[src/rtl/alarm_trigger_if.sv]
// Bus between the timekeeper/user controls and the alarm trigger.
// Clock and reset remain plain ports on the alarm_trigger module.
`timescale 1ns/1ps
interface alarm_trigger_if;
  logic       tick_sec;
  logic [4:0] cur_hour;
  logic [5:0] cur_min;
  logic [5:0] cur_sec;
  logic       set_valid;
  logic [4:0] set_hour;
  logic [5:0] set_min;
  logic       alarm_en;
  logic       snooze_btn;
  logic       dismiss_btn;
  logic       reach_alarm;
  logic       ringing;
  logic       snoozing;
  logic [2:0] snooze_cnt;
  logic [4:0] alarm_hour;
  logic [5:0] alarm_min;
  logic       set_err;

  modport master (
    output tick_sec, cur_hour, cur_min, cur_sec, set_valid, set_hour, set_min,
    output alarm_en, snooze_btn, dismiss_btn,
    input  reach_alarm, ringing, snoozing, snooze_cnt, alarm_hour, alarm_min, set_err
  );

  modport slave (
    input  tick_sec, cur_hour, cur_min, cur_sec, set_valid, set_hour, set_min,
    input  alarm_en, snooze_btn, dismiss_btn,
    output reach_alarm, ringing, snoozing, snooze_cnt, alarm_hour, alarm_min, set_err
  );
endinterface

[src/rtl/alarm_trigger.sv]
// Alarm-match and ringing controller: compares the stored alarm time on each second tick,
// fires reach_alarm, and tracks the ring / snooze / dismiss sequence.
`timescale 1ns/1ps
module alarm_trigger #(
  parameter int unsigned RING_CYCLES = 67108864,
  parameter int unsigned SNOOZE_SEC  = 300,
  parameter int unsigned MAX_SNOOZE  = 3
) (
  input logic            clk_sys,
  input logic            rst,
  alarm_trigger_if.slave bus
);

  localparam int unsigned     RingW      = (RING_CYCLES > 1) ? $clog2(RING_CYCLES) : 1;
  localparam logic [RingW-1:0] RingLast  = RingW'(RING_CYCLES - 1);
  localparam logic [9:0]      SnoozeLoad = 10'(SNOOZE_SEC);
  localparam logic [2:0]      SnoozeMax  = 3'(MAX_SNOOZE);

  localparam logic [1:0] StIdle    = 2'd0;
  localparam logic [1:0] StArmed   = 2'd1;
  localparam logic [1:0] StRinging = 2'd2;
  localparam logic [1:0] StSnooze  = 2'd3;

  logic [1:0]       r_state,      w_state;
  logic [RingW-1:0] r_ring_cnt,   w_ring_cnt;
  logic [9:0]       r_snz_timer,  w_snz_timer;
  logic [2:0]       r_snooze_cnt, w_snooze_cnt;
  logic [4:0]       r_alarm_hour, w_alarm_hour;
  logic [5:0]       r_alarm_min,  w_alarm_min;
  logic             r_reach,      w_reach;
  logic             r_set_err,    w_set_err;

  logic w_set_ok;
  logic w_match;

  assign w_set_ok = bus.set_valid && (bus.set_hour <= 5'd23) && (bus.set_min <= 6'd59);

  // Only a tick at second zero can match, so each alarm minute fires at most once.
  assign w_match = bus.tick_sec && (bus.cur_sec == 6'd0) &&
                   (bus.cur_hour == r_alarm_hour) && (bus.cur_min == r_alarm_min);

  always_comb begin
    w_state      = r_state;
    w_ring_cnt   = r_ring_cnt;
    w_snz_timer  = r_snz_timer;
    w_snooze_cnt = r_snooze_cnt;
    w_alarm_hour = r_alarm_hour;
    w_alarm_min  = r_alarm_min;
    w_reach      = 1'b0;
    w_set_err    = bus.set_valid && !w_set_ok;

    if (w_set_ok) begin
      w_alarm_hour = bus.set_hour;
      w_alarm_min  = bus.set_min;
    end

    if (!bus.alarm_en) begin
      w_state      = StIdle;
      w_ring_cnt   = '0;
      w_snz_timer  = '0;
      w_snooze_cnt = '0;
    end else if (w_set_ok) begin
      // An accepted set aborts any ring/snooze and suppresses a same-cycle match.
      w_state     = StArmed;
      w_ring_cnt  = '0;
      w_snz_timer = '0;
    end else begin
      unique case (r_state)
        StIdle: begin
          w_state = StArmed;
        end
        StArmed: begin
          if (w_match) begin
            w_state      = StRinging;
            w_reach      = 1'b1;
            w_ring_cnt   = '0;
            w_snooze_cnt = '0;
          end
        end
        StRinging: begin
          if (bus.dismiss_btn) begin
            w_state    = StArmed;
            w_ring_cnt = '0;
          end else if (bus.snooze_btn && (r_snooze_cnt < SnoozeMax)) begin
            w_state      = StSnooze;
            w_snooze_cnt = r_snooze_cnt + 3'd1;
            w_snz_timer  = SnoozeLoad;
            w_ring_cnt   = '0;
          end else if (r_ring_cnt == RingLast) begin
            w_state    = StArmed;
            w_ring_cnt = '0;
          end else begin
            w_ring_cnt = r_ring_cnt + RingW'(1);
          end
        end
        StSnooze: begin
          if (bus.dismiss_btn) begin
            w_state     = StArmed;
            w_snz_timer = '0;
          end else if (bus.tick_sec) begin
            if (r_snz_timer <= 10'd1) begin
              w_state     = StRinging;
              w_reach     = 1'b1;
              w_ring_cnt  = '0;
              w_snz_timer = '0;
            end else begin
              w_snz_timer = r_snz_timer - 10'd1;
            end
          end
        end
        default: begin
          w_state = StIdle;
        end
      endcase
    end
  end

  always_ff @(posedge clk_sys) begin
    if (rst) begin
      r_state      <= StIdle;
      r_ring_cnt   <= '0;
      r_snz_timer  <= '0;
      r_snooze_cnt <= '0;
      r_alarm_hour <= '0;
      r_alarm_min  <= '0;
      r_reach      <= 1'b0;
      r_set_err    <= 1'b0;
    end else begin
      r_state      <= w_state;
      r_ring_cnt   <= w_ring_cnt;
      r_snz_timer  <= w_snz_timer;
      r_snooze_cnt <= w_snooze_cnt;
      r_alarm_hour <= w_alarm_hour;
      r_alarm_min  <= w_alarm_min;
      r_reach      <= w_reach;
      r_set_err    <= w_set_err;
    end
  end

  assign bus.reach_alarm = r_reach;
  assign bus.ringing     = (r_state == StRinging);
  assign bus.snoozing    = (r_state == StSnooze);
  assign bus.snooze_cnt  = r_snooze_cnt;
  assign bus.alarm_hour  = r_alarm_hour;
  assign bus.alarm_min   = r_alarm_min;
  assign bus.set_err     = r_set_err;

endmodule

[src/flat_wrapper.sv]
// flat-port wrapper written by rule: the top's interface ports become plain ports
module alarm_trigger_flat 
#(
  parameter int unsigned RING_CYCLES = 67108864,
  parameter int unsigned SNOOZE_SEC  = 300,
  parameter int unsigned MAX_SNOOZE  = 3
)
  (clk_sys, rst, bus_tick_sec, bus_cur_hour, bus_cur_min, bus_cur_sec, bus_set_valid, bus_set_hour, bus_set_min, bus_alarm_en, bus_snooze_btn, bus_dismiss_btn, bus_reach_alarm, bus_ringing, bus_snoozing, bus_snooze_cnt, bus_alarm_hour, bus_alarm_min, bus_set_err);
  alarm_trigger_if bus_i ();
  input logic clk_sys;
  input logic rst;
  input wire logic [$bits(bus_i.tick_sec)-1:0] bus_tick_sec;
  input wire logic [$bits(bus_i.cur_hour)-1:0] bus_cur_hour;
  input wire logic [$bits(bus_i.cur_min)-1:0] bus_cur_min;
  input wire logic [$bits(bus_i.cur_sec)-1:0] bus_cur_sec;
  input wire logic [$bits(bus_i.set_valid)-1:0] bus_set_valid;
  input wire logic [$bits(bus_i.set_hour)-1:0] bus_set_hour;
  input wire logic [$bits(bus_i.set_min)-1:0] bus_set_min;
  input wire logic [$bits(bus_i.alarm_en)-1:0] bus_alarm_en;
  input wire logic [$bits(bus_i.snooze_btn)-1:0] bus_snooze_btn;
  input wire logic [$bits(bus_i.dismiss_btn)-1:0] bus_dismiss_btn;
  output wire logic [$bits(bus_i.reach_alarm)-1:0] bus_reach_alarm;
  output wire logic [$bits(bus_i.ringing)-1:0] bus_ringing;
  output wire logic [$bits(bus_i.snoozing)-1:0] bus_snoozing;
  output wire logic [$bits(bus_i.snooze_cnt)-1:0] bus_snooze_cnt;
  output wire logic [$bits(bus_i.alarm_hour)-1:0] bus_alarm_hour;
  output wire logic [$bits(bus_i.alarm_min)-1:0] bus_alarm_min;
  output wire logic [$bits(bus_i.set_err)-1:0] bus_set_err;
  assign bus_i.tick_sec = bus_tick_sec;
  assign bus_i.cur_hour = bus_cur_hour;
  assign bus_i.cur_min = bus_cur_min;
  assign bus_i.cur_sec = bus_cur_sec;
  assign bus_i.set_valid = bus_set_valid;
  assign bus_i.set_hour = bus_set_hour;
  assign bus_i.set_min = bus_set_min;
  assign bus_i.alarm_en = bus_alarm_en;
  assign bus_i.snooze_btn = bus_snooze_btn;
  assign bus_i.dismiss_btn = bus_dismiss_btn;
  assign bus_reach_alarm = bus_i.reach_alarm;
  assign bus_ringing = bus_i.ringing;
  assign bus_snoozing = bus_i.snoozing;
  assign bus_snooze_cnt = bus_i.snooze_cnt;
  assign bus_alarm_hour = bus_i.alarm_hour;
  assign bus_alarm_min = bus_i.alarm_min;
  assign bus_set_err = bus_i.set_err;
  alarm_trigger #(.RING_CYCLES(RING_CYCLES), .SNOOZE_SEC(SNOOZE_SEC), .MAX_SNOOZE(MAX_SNOOZE)) u_core (.clk_sys(clk_sys), .rst(rst), .bus(bus_i));
endmodule
[config.mk]
export PLATFORM = ihp-sg13g2
export DESIGN_NAME = alarm_trigger_flat
export DESIGN_NICKNAME = d
export VERILOG_FILES = /design/src/rtl/alarm_trigger_if.sv /design/src/rtl/alarm_trigger.sv /design/src/flat_wrapper.sv
export SDC_FILE = /design/constraint.sdc
export NUM_CORES = 1
export LEC_CHECK = 0
export ABC_AREA = 0
export BUFFER_PORTS_ARGS = -buffer_cell sg13g2_buf_4
export CORE_MARGIN = 20
export CORE_UTILIZATION = 57
export CTS_CLUSTER_SIZE = 7
export DETAILED_ROUTE_END_ITERATION = 7
export PLACE_DENSITY = 0.82
export SLEW_MARGIN = 0
export SYNTH_ARGS = -nofsm -noshare
export SYNTH_HDL_FRONTEND = slang
export SYNTH_SLANG_ARGS = --single-unit
[constraint.sdc]
create_clock -name clk_sys -period 3.4 [get_ports clk_sys]
set_input_delay 0.51 -clock clk_sys [delete_from_list [all_inputs] [get_ports clk_sys]]
set_output_delay 0.51 -clock clk_sys [all_outputs]
set_load 0.05 [all_outputs]
==> results of run 1 <==
==> power by group through the flow <==
stage	clock [mW]	combinational, mW	sequential (mW)
after CTS	0.243	0.0988	0.872
after global placement	0	0.0963	0.885
after global routing	0.265	0.109	0.872
after floorplan	0	0.0423	0.896
final	0.235	0.100	0.873
after detailed placement	0	0.0985	0.885
==> worst reg2reg max path, stage delays in order (launching register included) <==
cell and delay, ns:
sg13g2_dfrbpq_1 0.23, sg13g2_and4_1 0.25, sg13g2_nand4_1 0.38, sg13g2_buf_1 0.22, sg13g2_nor2_1 0.17, sg13g2_and2_1 0.18
sg13g2_nand3b_1 0.10, sg13g2_a21oi_1 0.08
==> cell usage in the layout, fill, tap and decap left out, types with 8 or more instances in the layout <==
| cell | n |
|---|---|
| sg13g2_inv_1 | 16 |
| sg13g2_nor2_1 | 36 |
| sg13g2_xnor2_1 | 12 |
| sg13g2_nand3_1 | 12 |
| sg13g2_buf_1 | 23 |
| sg13g2_nand3b_1 | 8 |
| sg13g2_nand4_1 | 11 |
| sg13g2_nor3_1 | 19 |
| sg13g2_tiehi | 54 |
| sg13g2_buf_4 | 61 |
| sg13g2_nand2_1 | 38 |
| sg13g2_dfrbpq_1 | 54 |
| sg13g2_a21oi_1 | 58 |
| sg13g2_o21ai_1 | 40 |
| sg13g2_and2_1 | 9 |
==> cells in the mapped netlist (all sizes together) (9+ instances only) <==
| cell | n |
|---|---|
| inv | 14 |
| nand2 | 39 |
| a21oi | 59 |
| nor2 | 37 |
| nor3 | 20 |
| and2 | 9 |
| xnor2 | 12 |
| nand4 | 11 |
| o21ai | 40 |
| dfrbpq | 54 |
| nand3 | 12 |
| buf | 18 |
==> area by class of cell <==
type                       count  area, µm²  share of cell area
multi-input combinational    285       2710               0.393
sequential                    54       2650               0.384
tie                           54        392              0.0569
clock buffer                   9        131              0.0190
timing repair buffer          75        922               0.134
inverter                      14       76.2              0.0111
clock inverter                 2       10.9             0.00158
==> kinds of logic (layout without fill, tap and decap cells) <==
kind of cell           after synthesis  count (layout)  synth area share
XOR/XNOR                            12              12            0.0311
flip-flops                          54              54             0.473
other                                1              54           0.00130
AND/OR/NAND/NOR                    165             165             0.272
AO/OA/AOI/OAI                      108             108             0.180
buffers and inverters               32             100            0.0419
==> per-layer routing <==
metal / global-route usage / up-vias / routed length, µm
Metal4: 0.00120 / 0 / 348
Metal5: 0 / - / 0
Metal1: - / 1534 / -
Metal3: 0.118 / 79 / 4720
Metal2: 0.204 / 1332 / 5720
==> worst min-delay path by stage <==
stage	startpoint	end	slack, ns	depth (start not counted)
after global placement	u_core.r_snz_timer[9]$_SDFFE_PP0P_	u_core.r_snz_timer[9]$_SDFFE_PP0P_	0.27	2
after floorplan	u_core.r_snz_timer[9]$_SDFFE_PP0P_	u_core.r_snz_timer[9]$_SDFFE_PP0P_	0.25	2
final	u_core.r_snz_timer[9]$_SDFFE_PP0P_	u_core.r_snz_timer[9]$_SDFFE_PP0P_	0.28	2
after global routing	u_core.bus.snooze_cnt[2]$_SDFFE_PP0P_	u_core.bus.snooze_cnt[2]$_SDFFE_PP0P_	0.31	2
after CTS	u_core.r_snz_timer[9]$_SDFFE_PP0P_	u_core.r_snz_timer[9]$_SDFFE_PP0P_	0.28	2
after detailed placement	u_core.r_snz_timer[9]$_SDFFE_PP0P_	u_core.r_snz_timer[9]$_SDFFE_PP0P_	0.27	2
==> per-stage QoR <==
stage | instances | setup WS [ns] | utilization
6_report | 493 | 1.62 | 0.737
5_1_grt | 493 | 1.52 | 0.737
4_1_cts | 493 | 1.67 | 0.737
3_5_place_dp | 482 | 1.41 | 0.721
3_3_place_gp | 482 | 1.46 | 0.721
2_1_floorplan | 425 | 1.86 | -
==> registers in the layout, indices dropped and copies added (netlist names) <==
register	flops
u_core.r_ring_cnt	26
u_core.bus.set_err	1
u_core.bus.alarm_min	6
u_core.bus.alarm_hour	5
u_core.r_snz_timer	10
u_core.bus.reach_alarm	1
u_core.r_state	2
u_core.bus.snooze_cnt	3
==> metrics.log, run 1 <==
INFO  metric postCtsSetupBuffers = 0
INFO  metric worst_setup_path_endpoint = u_core.r_ring_cnt[6]$_SDFFE_PP0P_
INFO  metric ys.warnings.count = 1
INFO  metric critical_path.startpoint_type = input port
INFO  metric clock-root-buffer = sg13g2_buf_4
INFO  metric unrepaired_setup_endpoints_after_global_routing = false
INFO  metric h-tree-depth = 3
INFO  metric post_drt_wl_per_cell = 21.9 µm
INFO  metric syn_area_per_cell = 15.0 µm²
INFO  metric syn2layout_area_growth = 23.1%
INFO  metric finalSetupViolCount = 0
INFO  metric worst-path-stages = 9
INFO  metric share_comb_of_total_power = 0.083
INFO  metric number_of_max_fanout_violations_in_the_final_report = 0
INFO  metric timing.final.hold_violations = 0
INFO  metric groute.usage.overall = 0.0782
INFO  metric cp.arrival = 1.89 ns
INFO  metric cts_tree = done
INFO  metric ctsResizeCount = 0
INFO  metric port_buffers = 52
INFO  metric grt_pass1_vias = 2940
INFO  metric yosysTopAreaCellShare = 0.473
INFO  metric path_common_cell = sg13g2_buf_1
INFO  metric fill_cells = 440
INFO  metric core = 0.00934 mm²
INFO  metric ant_nets = 0
INFO  metric slew_viol_final = 0
INFO  metric vdd_ir_drop_max = 0.00197 V
INFO  metric post_drt_via_cell_ratio = 5.97
INFO  metric power.share.switching = 0.164
INFO  metric number_of_buffer_and_inverter_instances_along_the_worst_setup_path = 3
INFO  metric achievable-frequency = 562 MHz
INFO  metric cts.sinks = 54
INFO  metric cp-end-kind = register
INFO  metric transition_time_at_the_pin_with_the_least_slew_margin = 0.397 ns
INFO  metric reg2reg_to = u_core.r_ring_cnt[18]$_SDFFE_PP0P_
INFO  metric timing.setup.tns = 0 ns
INFO  metric synthDistinctLibCells = 30
INFO  metric drt-initial-drc-count = 200
INFO  metric crit_slowest_cell = sg13g2_nor4_2
INFO  metric grt_start_max_net_pins = 9
INFO  metric die_x = 139 µm
INFO  metric status = finished clean
INFO  metric cpPeakStageDelay = 0.30 ns
INFO  metric start_util = 0.598
INFO  metric p_sw = 0.199 mW
INFO  metric post_synthesis_instance_area = 0.00559 mm²
INFO  metric overflow = 0
INFO  metric finalCriticalPeriod = 1.78 ns
INFO  metric clock-skew-final = 0.00835 ns
INFO  metric place_congestion = 0.560
INFO  metric leakage = 187 nW
INFO  metric fin_worst_hold_slack = 0.282 ns
INFO  metric vias = 2945
INFO  metric antenna_cells_inserted = 0
INFO  metric finalPower = 1.21 mW
INFO  metric stdcell_area = 0.00688 mm²
INFO  metric max-cap-violations = 0
INFO  metric critPathTopFamily = simple AND/OR/NAND/NOR gates
INFO  metric critPathMaxFanout = 8
INFO  metric worst_r2r_startpoint = u_core.r_ring_cnt[1]$_SDFFE_PP0P_
INFO  metric holdBufCountCts = 0
INFO  metric synth_sequential_area_ratio = 0.473
INFO  metric yosys-top-cells-area = sg13g2_dfrbpq_1 47%, sg13g2_a21oi_1 9.4%, sg13g2_o21ai_1 6.5%
INFO  metric timing.critical_path.from = bus_cur_min[2]
INFO  metric cellPowerDensity = 175 mW/mm²
INFO  metric worst-endpoint-required = 3.51 ns
INFO  metric postSynth.topFlopCell = sg13g2_dfrbpq_1
INFO  metric p_int = 1.01 mW
INFO  metric period_share = 0.523
INFO  metric cell_taking_the_most_area_after_synthesis = sg13g2_dfrbpq_1
INFO  metric cts-root-to-sink-buffers = 2
INFO  metric top_level_ports = 53
INFO  metric detailedRoute.firstPassIterationCount = 4
INFO  metric tapcell.inserted = 0
INFO  metric worst_skew_late_latency = 0.23 ns
INFO  metric worst_reg_to_reg_setup_slack = 1.67 ns
INFO  metric post-dp-hpwl = 8540 µm
INFO  metric rr_worst_depth = 7
INFO  metric detail_route.wirelength = 10800 µm
INFO  metric post_synth_inst_count = 372
INFO  metric die_h = 139 µm
INFO  metric layout.nets = 528
INFO  metric placedInstanceArea = 0.00674 mm²
INFO  metric path_cells = buf_4 > xnor2_1 > nand4_1 > nor4_2 > a21oi_2 > buf_1 > buf_1 > o21ai_1 > a21oi_1
INFO  metric seqPwrFrac = 0.723
INFO  metric min_path_type = register to register
INFO  metric drc_errors = 0
INFO  metric placementRows = 25
INFO  metric cts_made_buffers = 9
INFO  metric p_clk_frac = 0.194
INFO  metric postSynthRegisterBits = 54
INFO  metric fraction_of_layout_instances_using_a_drive_strength_above_1 = 0.138
INFO  metric slew_headroom = 0.842
INFO  metric antenna_violations_before_repair = 0
INFO  metric die_area = 0.0193 mm²
INFO  metric criticalPathCategory = input port to register
INFO  metric wire_length_of_the_first_global_routing_pass = 17600 µm
INFO  metric cts.clk_slew.worst_paths = 0.05 ns
No activity file was read; power rests on OpenSTA's default activity.
==> run 2, diff against run 1 <==
==> constraint.sdc (replaced) <==
create_clock -name clk_sys -period 1.7 [get_ports clk_sys]
set_input_delay 0.255 -clock clk_sys [delete_from_list [all_inputs] [get_ports clk_sys]]
set_output_delay 0.255 -clock clk_sys [all_outputs]
set_load 0.05 [all_outputs]
==> metrics.log, run 2 (synthesis gave the netlist of run 1 again) <==
INFO  metric vdd_ir_drop_max = 0.00312 V
INFO  metric tapcell.inserted = 0
INFO  metric ctsResizeCount = 0
INFO  metric final-seq-area = 0.00265 mm²
INFO  metric post-dp-hpwl = 8720 µm
INFO  metric detail_route.wirelength = 10800 µm
INFO  metric wire_length_of_the_first_global_routing_pass = 17900 µm
INFO  metric timing.final.hold_violations = 0
INFO  metric die_area = 0.0193 mm²
INFO  metric number_of_max_fanout_violations_in_the_final_report = 0
INFO  metric cts.sinks = 54
INFO  metric mostFrequentLayoutCells = 61 x sg13g2_buf_4, 58 x sg13g2_a21oi_1, 54 x sg13g2_dfrbpq_1, 54 x sg13g2_tiehi, 40 x sg13g2_o21ai_1
INFO  metric mostFrequentLayoutCell = sg13g2_buf_4
INFO  metric overflow = 0
INFO  metric cp-end-kind = register
INFO  metric post_drt_via_cell_ratio = 5.96
INFO  metric cts_tree = done
INFO  metric grt_start_max_net_pins = 9
INFO  metric criticalPathCategory = register to register
INFO  metric place_congestion = 0.571
INFO  metric setup_ws = 0.246 ns
INFO  metric cts.clk_slew.worst_paths = 0.05 ns
INFO  metric detailedRoute.firstPassIterationCount = 4
INFO  metric transition_time_at_the_pin_with_the_least_slew_margin = 0.274 ns
INFO  metric clock-root-buffer = sg13g2_buf_4
INFO  metric worst-endpoint-required = 1.80 ns
INFO  metric timing.setup.tns = 0 ns
INFO  metric cts_made_buffers = 9
INFO  metric post_drt_wl_per_cell = 21.8 µm
INFO  metric worst_skew_late_latency = 0.24 ns
INFO  metric antenna_cells_inserted = 0
INFO  metric port_buffers = 52
INFO  metric cellPowerDensity = 349 mW/mm²
INFO  metric fin_worst_hold_slack = 0.173 ns
INFO  metric cp.arrival = 1.55 ns
INFO  metric unrepaired_setup_endpoints_after_global_routing = false
INFO  metric drc_errors = 0
INFO  metric metal2Wirelength = 5730 µm
INFO  metric ant_nets = 0
INFO  metric placementRows = 25
INFO  metric detailroute.wirelength.metal4 = 430 µm
INFO  metric finalSetupViolCount = 0
INFO  metric slew_viol_final = 0
INFO  metric antenna_violations_before_repair = 0
INFO  metric core = 0.00934 mm²
INFO  metric stdcell_area = 0.00691 mm²
INFO  metric drt-initial-drc-count = 227
INFO  metric place_ws = 0.201 ns
INFO  metric groute.usage.overall = 0.0802
INFO  metric fraction_of_layout_instances_using_a_drive_strength_above_1 = 0.137
INFO  metric syn2layout_area_growth = 23.6%
INFO  metric max-cap-violations = 0
INFO  metric critPathMaxFanout = 7
INFO  metric start_util = 0.598
INFO  metric grt_pass1_vias = 2993
INFO  metric largest_reg_flops = 26
INFO  metric multi_input_comb_area = 0.00271 mm²
INFO  metric period_share = 0.855
INFO  metric status = finished clean
INFO  metric h-tree-depth = 3
INFO  metric max_flop_register = u_core.r_ring_cnt
INFO  metric postCtsSetupBuffers = 0
INFO  metric fill_cells = 445
INFO  metric layout.nets = 532
INFO  metric min_path_type = input port to register
INFO  metric critical_path.startpoint_type = register
INFO  metric cts-root-to-sink-buffers = 2
INFO  metric holdBufCountCts = 0
INFO  metric top_level_ports = 53
INFO  metric die_h = 139 µm
INFO  metric metal3_length = 4680 µm
INFO  metric finalCriticalPeriod = 1.45 ns
INFO  metric placedInstanceArea = 0.00677 mm²
INFO  metric vias = 2964
INFO  metric slew_headroom = 0.891
INFO  metric die_x = 139 µm
INFO  metric leakage = 185 nW
INFO  metric achievable-frequency = 688 MHz
INFO  metric clock-skew-final = 0.00735 ns
## run 2: changes by cell type in the layout (fill, tap and decap cells not counted)
cell and change:
sg13g2_buf_1 +4
## run 2: per-stage QoR
| step | total power [mW] | util | cells |
|---|---|---|---|
| final | 2.41 | 0.740 | 497 |
| after global routing | 2.50 | 0.740 | 497 |
| after CTS | 2.43 | 0.740 | 497 |
| after detailed placement | 1.97 | 0.724 | 486 |
| after global placement | 1.96 | 0.724 | 486 |
| after floorplan | 1.88 | - | 425 |
## run 2: worst max-delay path: stages (launching register included)
cell	delay [ns]
sg13g2_dfrbpq_1	0.22
sg13g2_and4_1	0.25
sg13g2_nand4_1	0.23
sg13g2_nor2_1	0.23
sg13g2_and2_1	0.19
sg13g2_nand3b_1	0.11
sg13g2_a21oi_1	0.09
## run 2: cell type report
type / count / area share
multi-input combinational: 285 / 0.391
inverter: 14 / 0.0110
clock inverter: 2 / 0.00158
timing repair buffer: 79 / 0.138
sequential: 54 / 0.383
clock buffer: 9 / 0.0189
tie: 54 / 0.0567
## run 2: final timing paths
path                                                              to  cells after the start  slack, ns                               start
worst max register to register    u_core.r_ring_cnt[18]$_SDFFE_PP0P_                      6       0.25   u_core.r_ring_cnt[2]$_SDFFE_PP0P_
worst max-delay path              u_core.r_ring_cnt[18]$_SDFFE_PP0P_                      6       0.25   u_core.r_ring_cnt[2]$_SDFFE_PP0P_
worst min register to register    u_core.r_snz_timer[9]$_SDFFE_PP0P_                      2       0.28  u_core.r_snz_timer[9]$_SDFFE_PP0P_
worst min-delay path            u_core.bus.alarm_min[3]$_SDFFE_PP0P_                      2       0.17                                 rst
## run 2: power by group
part           internal (mW)  total, mW  switching, mW
Clock                  0.199      0.469          0.270
Sequential              1.73       1.75         0.0126
Combinational         0.0850      0.199          0.114
## run 2: layer usage
metal,vias up,track usage,part of all wire
Metal3,86,0.124,0.43
Metal1,1544,-,-
Metal4,0,0,0.040
Metal2,1334,0.207,0.53
Metal5,-,0,0
==> run 3, diff against run 2 <==
--- a/config.mk
+++ b/config.mk
@@ -7,7 +7,6 @@
 export LEC_CHECK = 0
 export ABC_AREA = 0
 export BUFFER_PORTS_ARGS = -buffer_cell sg13g2_buf_4
-export CORE_MARGIN = 20
 export CORE_UTILIZATION = 57
 export CTS_CLUSTER_SIZE = 7
 export DETAILED_ROUTE_END_ITERATION = 7
==> metrics.log, run 3 (synthesis gave the netlist of run 1 again) <==
INFO  metric unrepaired_setup_endpoints_after_global_routing = false
INFO  metric detail_route.wirelength = 10800 µm
INFO  metric cp.arrival = 1.59 ns
INFO  metric drt-initial-drc-count = 233
INFO  metric max_flop_register = u_core.r_ring_cnt
INFO  metric hp-start = rst
INFO  metric path_cells = and4_1 > nand4_1 > buf_1 > nor2_1 > and2_1 > nand3b_1 > a21oi_1
INFO  metric worst_skew_late_latency = 0.23 ns
INFO  metric timing.setup.tns = 0 ns
INFO  metric layout.nets = 533
INFO  metric crit_slowest_cell = sg13g2_and4_1
INFO  metric mostFrequentLayoutCells = 61 x sg13g2_buf_4, 58 x sg13g2_a21oi_1, 54 x sg13g2_dfrbpq_1, 54 x sg13g2_tiehi, 40 x sg13g2_o21ai_1
INFO  metric wire_length_of_the_first_global_routing_pass = 17900 µm
INFO  metric finalSetupViolCount = 0
INFO  metric cts_made_buffers = 9
INFO  metric timing.final.hold_violations = 0
INFO  metric postCtsSetupBuffers = 0
INFO  metric fin_worst_hold_slack = 0.177 ns
INFO  metric finalCriticalPeriod = 1.48 ns
INFO  metric cts.clk_slew.worst_paths = 0.05 ns
INFO  metric cp-end-kind = register
INFO  metric worst-endpoint-required = 1.81 ns
INFO  metric critical_path.startpoint_type = register
INFO  metric fill_cells = 437
INFO  metric cpPeakStageDelay = 0.25 ns
INFO  metric slew_viol_final = 0
INFO  metric reg2reg_to = u_core.r_ring_cnt[19]$_SDFFE_PP0P_
INFO  metric start_util = 0.601
INFO  metric groute.usage.overall = 0.0871
INFO  metric vdd_ir_drop_max = 0.00453 V
INFO  metric utilization_of_the_core_after_routing = 0.744
INFO  metric stdcell_area = 0.00692 mm²
INFO  metric status = finished clean
INFO  metric metal3_length = 4380 µm
INFO  metric worst_r2r_startpoint = u_core.r_ring_cnt[0]$_SDFFE_PP0P_
INFO  metric post-dp-hpwl = 8580 µm
INFO  metric syn2layout_area_growth = 23.7%
INFO  metric detailedRoute.firstPassIterationCount = 4
INFO  metric clock-skew-final = 0.00773 ns
INFO  metric antenna_violations_before_repair = 0
INFO  metric min_path_type = input port to register
INFO  metric core = 0.00930 mm²
INFO  metric max-cap-violations = 0
INFO  metric fraction_of_layout_instances_using_a_drive_strength_above_1 = 0.137
INFO  metric worst_reg_to_reg_setup_slack = 0.22 ns
INFO  metric criticalPathCategory = register to register
INFO  metric critPathMaxFanout = 7
INFO  metric die_area = 0.0180 mm²
INFO  metric post_drt_via_cell_ratio = 5.94
INFO  metric ant_nets = 0
INFO  metric cts-root-to-sink-buffers = 2
INFO  metric vias = 2960
INFO  metric rr_worst_depth = 7
INFO  metric cts.sinks = 54
INFO  metric tapcell.inserted = 0
INFO  metric cts_tree = done
INFO  metric h-tree-depth = 3
INFO  metric multi_input_comb_area = 0.00271 mm²
INFO  metric mostFrequentLayoutCell = sg13g2_buf_4
INFO  metric top_level_ports = 53
INFO  metric slew_headroom = 0.890
INFO  metric overflow = 0
INFO  metric placedInstanceArea = 0.00678 mm²
INFO  metric largest_reg_flops = 26
INFO  metric metal2Wirelength = 5920 µm
INFO  metric port_buffers = 52
INFO  metric achievable-frequency = 674 MHz
INFO  metric place_congestion = 0.532
INFO  metric post_drt_wl_per_cell = 21.7 µm
INFO  metric grt_start_max_net_pins = 9
INFO  metric placementRows = 25
INFO  metric number_of_max_fanout_violations_in_the_final_report = 0
INFO  metric grt_pass1_vias = 2962
INFO  metric cellPowerDensity = 350 mW/mm²
INFO  metric transition_time_at_the_pin_with_the_least_slew_margin = 0.276 ns
INFO  metric holdBufCountCts = 0
INFO  metric period_share = 0.873
INFO  metric final-seq-area = 0.00265 mm²
INFO  metric die_h = 134 µm
INFO  metric worst_hold_path_depth = 2
INFO  metric worst_hold_path.endpoint = u_core.bus.alarm_hour[1]$_SDFFE_PP0P_
INFO  metric clock-root-buffer = sg13g2_buf_4
INFO  metric die_x = 134 µm
INFO  metric leakage = 182 nW
INFO  metric drc_errors = 0
INFO  metric detailroute.wirelength.metal4 = 499 µm
INFO  metric antenna_cells_inserted = 0
INFO  metric ctsResizeCount = 0
## run 3: changes by cell type in the layout (fill, tap and decap cells not counted)
cell,delta
sg13g2_buf_1,+1
## run 3: cell type report
cell class,count,area share
Multi-Input combinational cell,285,0.391
Tie cell,54,0.0566
Clock buffer,9,0.0189
Inverter,14,0.0110
Timing Repair Buffer,80,0.138
Sequential cell,54,0.382
Clock inverter,2,0.00157
## run 3: per-stage QoR
| stage | power (mW) | setup WS [ns] | std cells |
|---|---|---|---|
| 2_1_floorplan | 1.88 | 0.287 | 425 |
| 3_3_place_gp | 1.96 | 0.239 | 487 |
| 3_5_place_dp | 1.97 | 0.227 | 487 |
| 4_1_cts | 2.43 | 0.252 | 498 |
| 5_1_grt | 2.50 | 0.105 | 498 |
| 6_report | 2.42 | 0.216 | 498 |
## run 3: how the worst max path moves through the flow
stage                                                    start                                 end  slack, ns  cells after the start
after floorplan           u_core.bus.alarm_min[2]$_SDFFE_PP0P_  u_core.r_ring_cnt[10]$_SDFFE_PP0P_       0.29                      7
after global placement                          bus_set_min[5]  u_core.r_ring_cnt[16]$_SDFFE_PP0P_       0.24                      7
after detailed placement                        bus_cur_min[2]   u_core.r_ring_cnt[5]$_SDFFE_PP0P_       0.23                      8
after CTS                    u_core.r_ring_cnt[2]$_SDFFE_PP0P_  u_core.r_ring_cnt[19]$_SDFFE_PP0P_       0.25                      7
after global routing         u_core.r_ring_cnt[1]$_SDFFE_PP0P_  u_core.r_ring_cnt[14]$_SDFFE_PP0P_       0.11                      8
final                        u_core.r_ring_cnt[0]$_SDFFE_PP0P_  u_core.r_ring_cnt[19]$_SDFFE_PP0P_       0.22                      7
## run 3: routing by layer
metal   part of all wire  vias to the layer above  GRT usage
Metal5            0.0016                        -          0
Metal2              0.55                     1313      0.237
Metal4             0.046                        3          0
Metal1                 -                     1542          -
Metal3              0.40                      102      0.124
## run 3: worst max-delay path, delay by kind of cell (launching register included)
family          cells  cell delay [ns]
compound gates      1             0.08
buf+inv             1             0.18
flops               1             0.24
simple gates        5             0.86
## run 3: where the power goes
part / total [mW] / internal [mW] / switching, mW
clock: 0.474 / 0.199 / 0.275
combinational: 0.200 / 0.0856 / 0.114
sequential: 1.75 / 1.73 / 0.0119
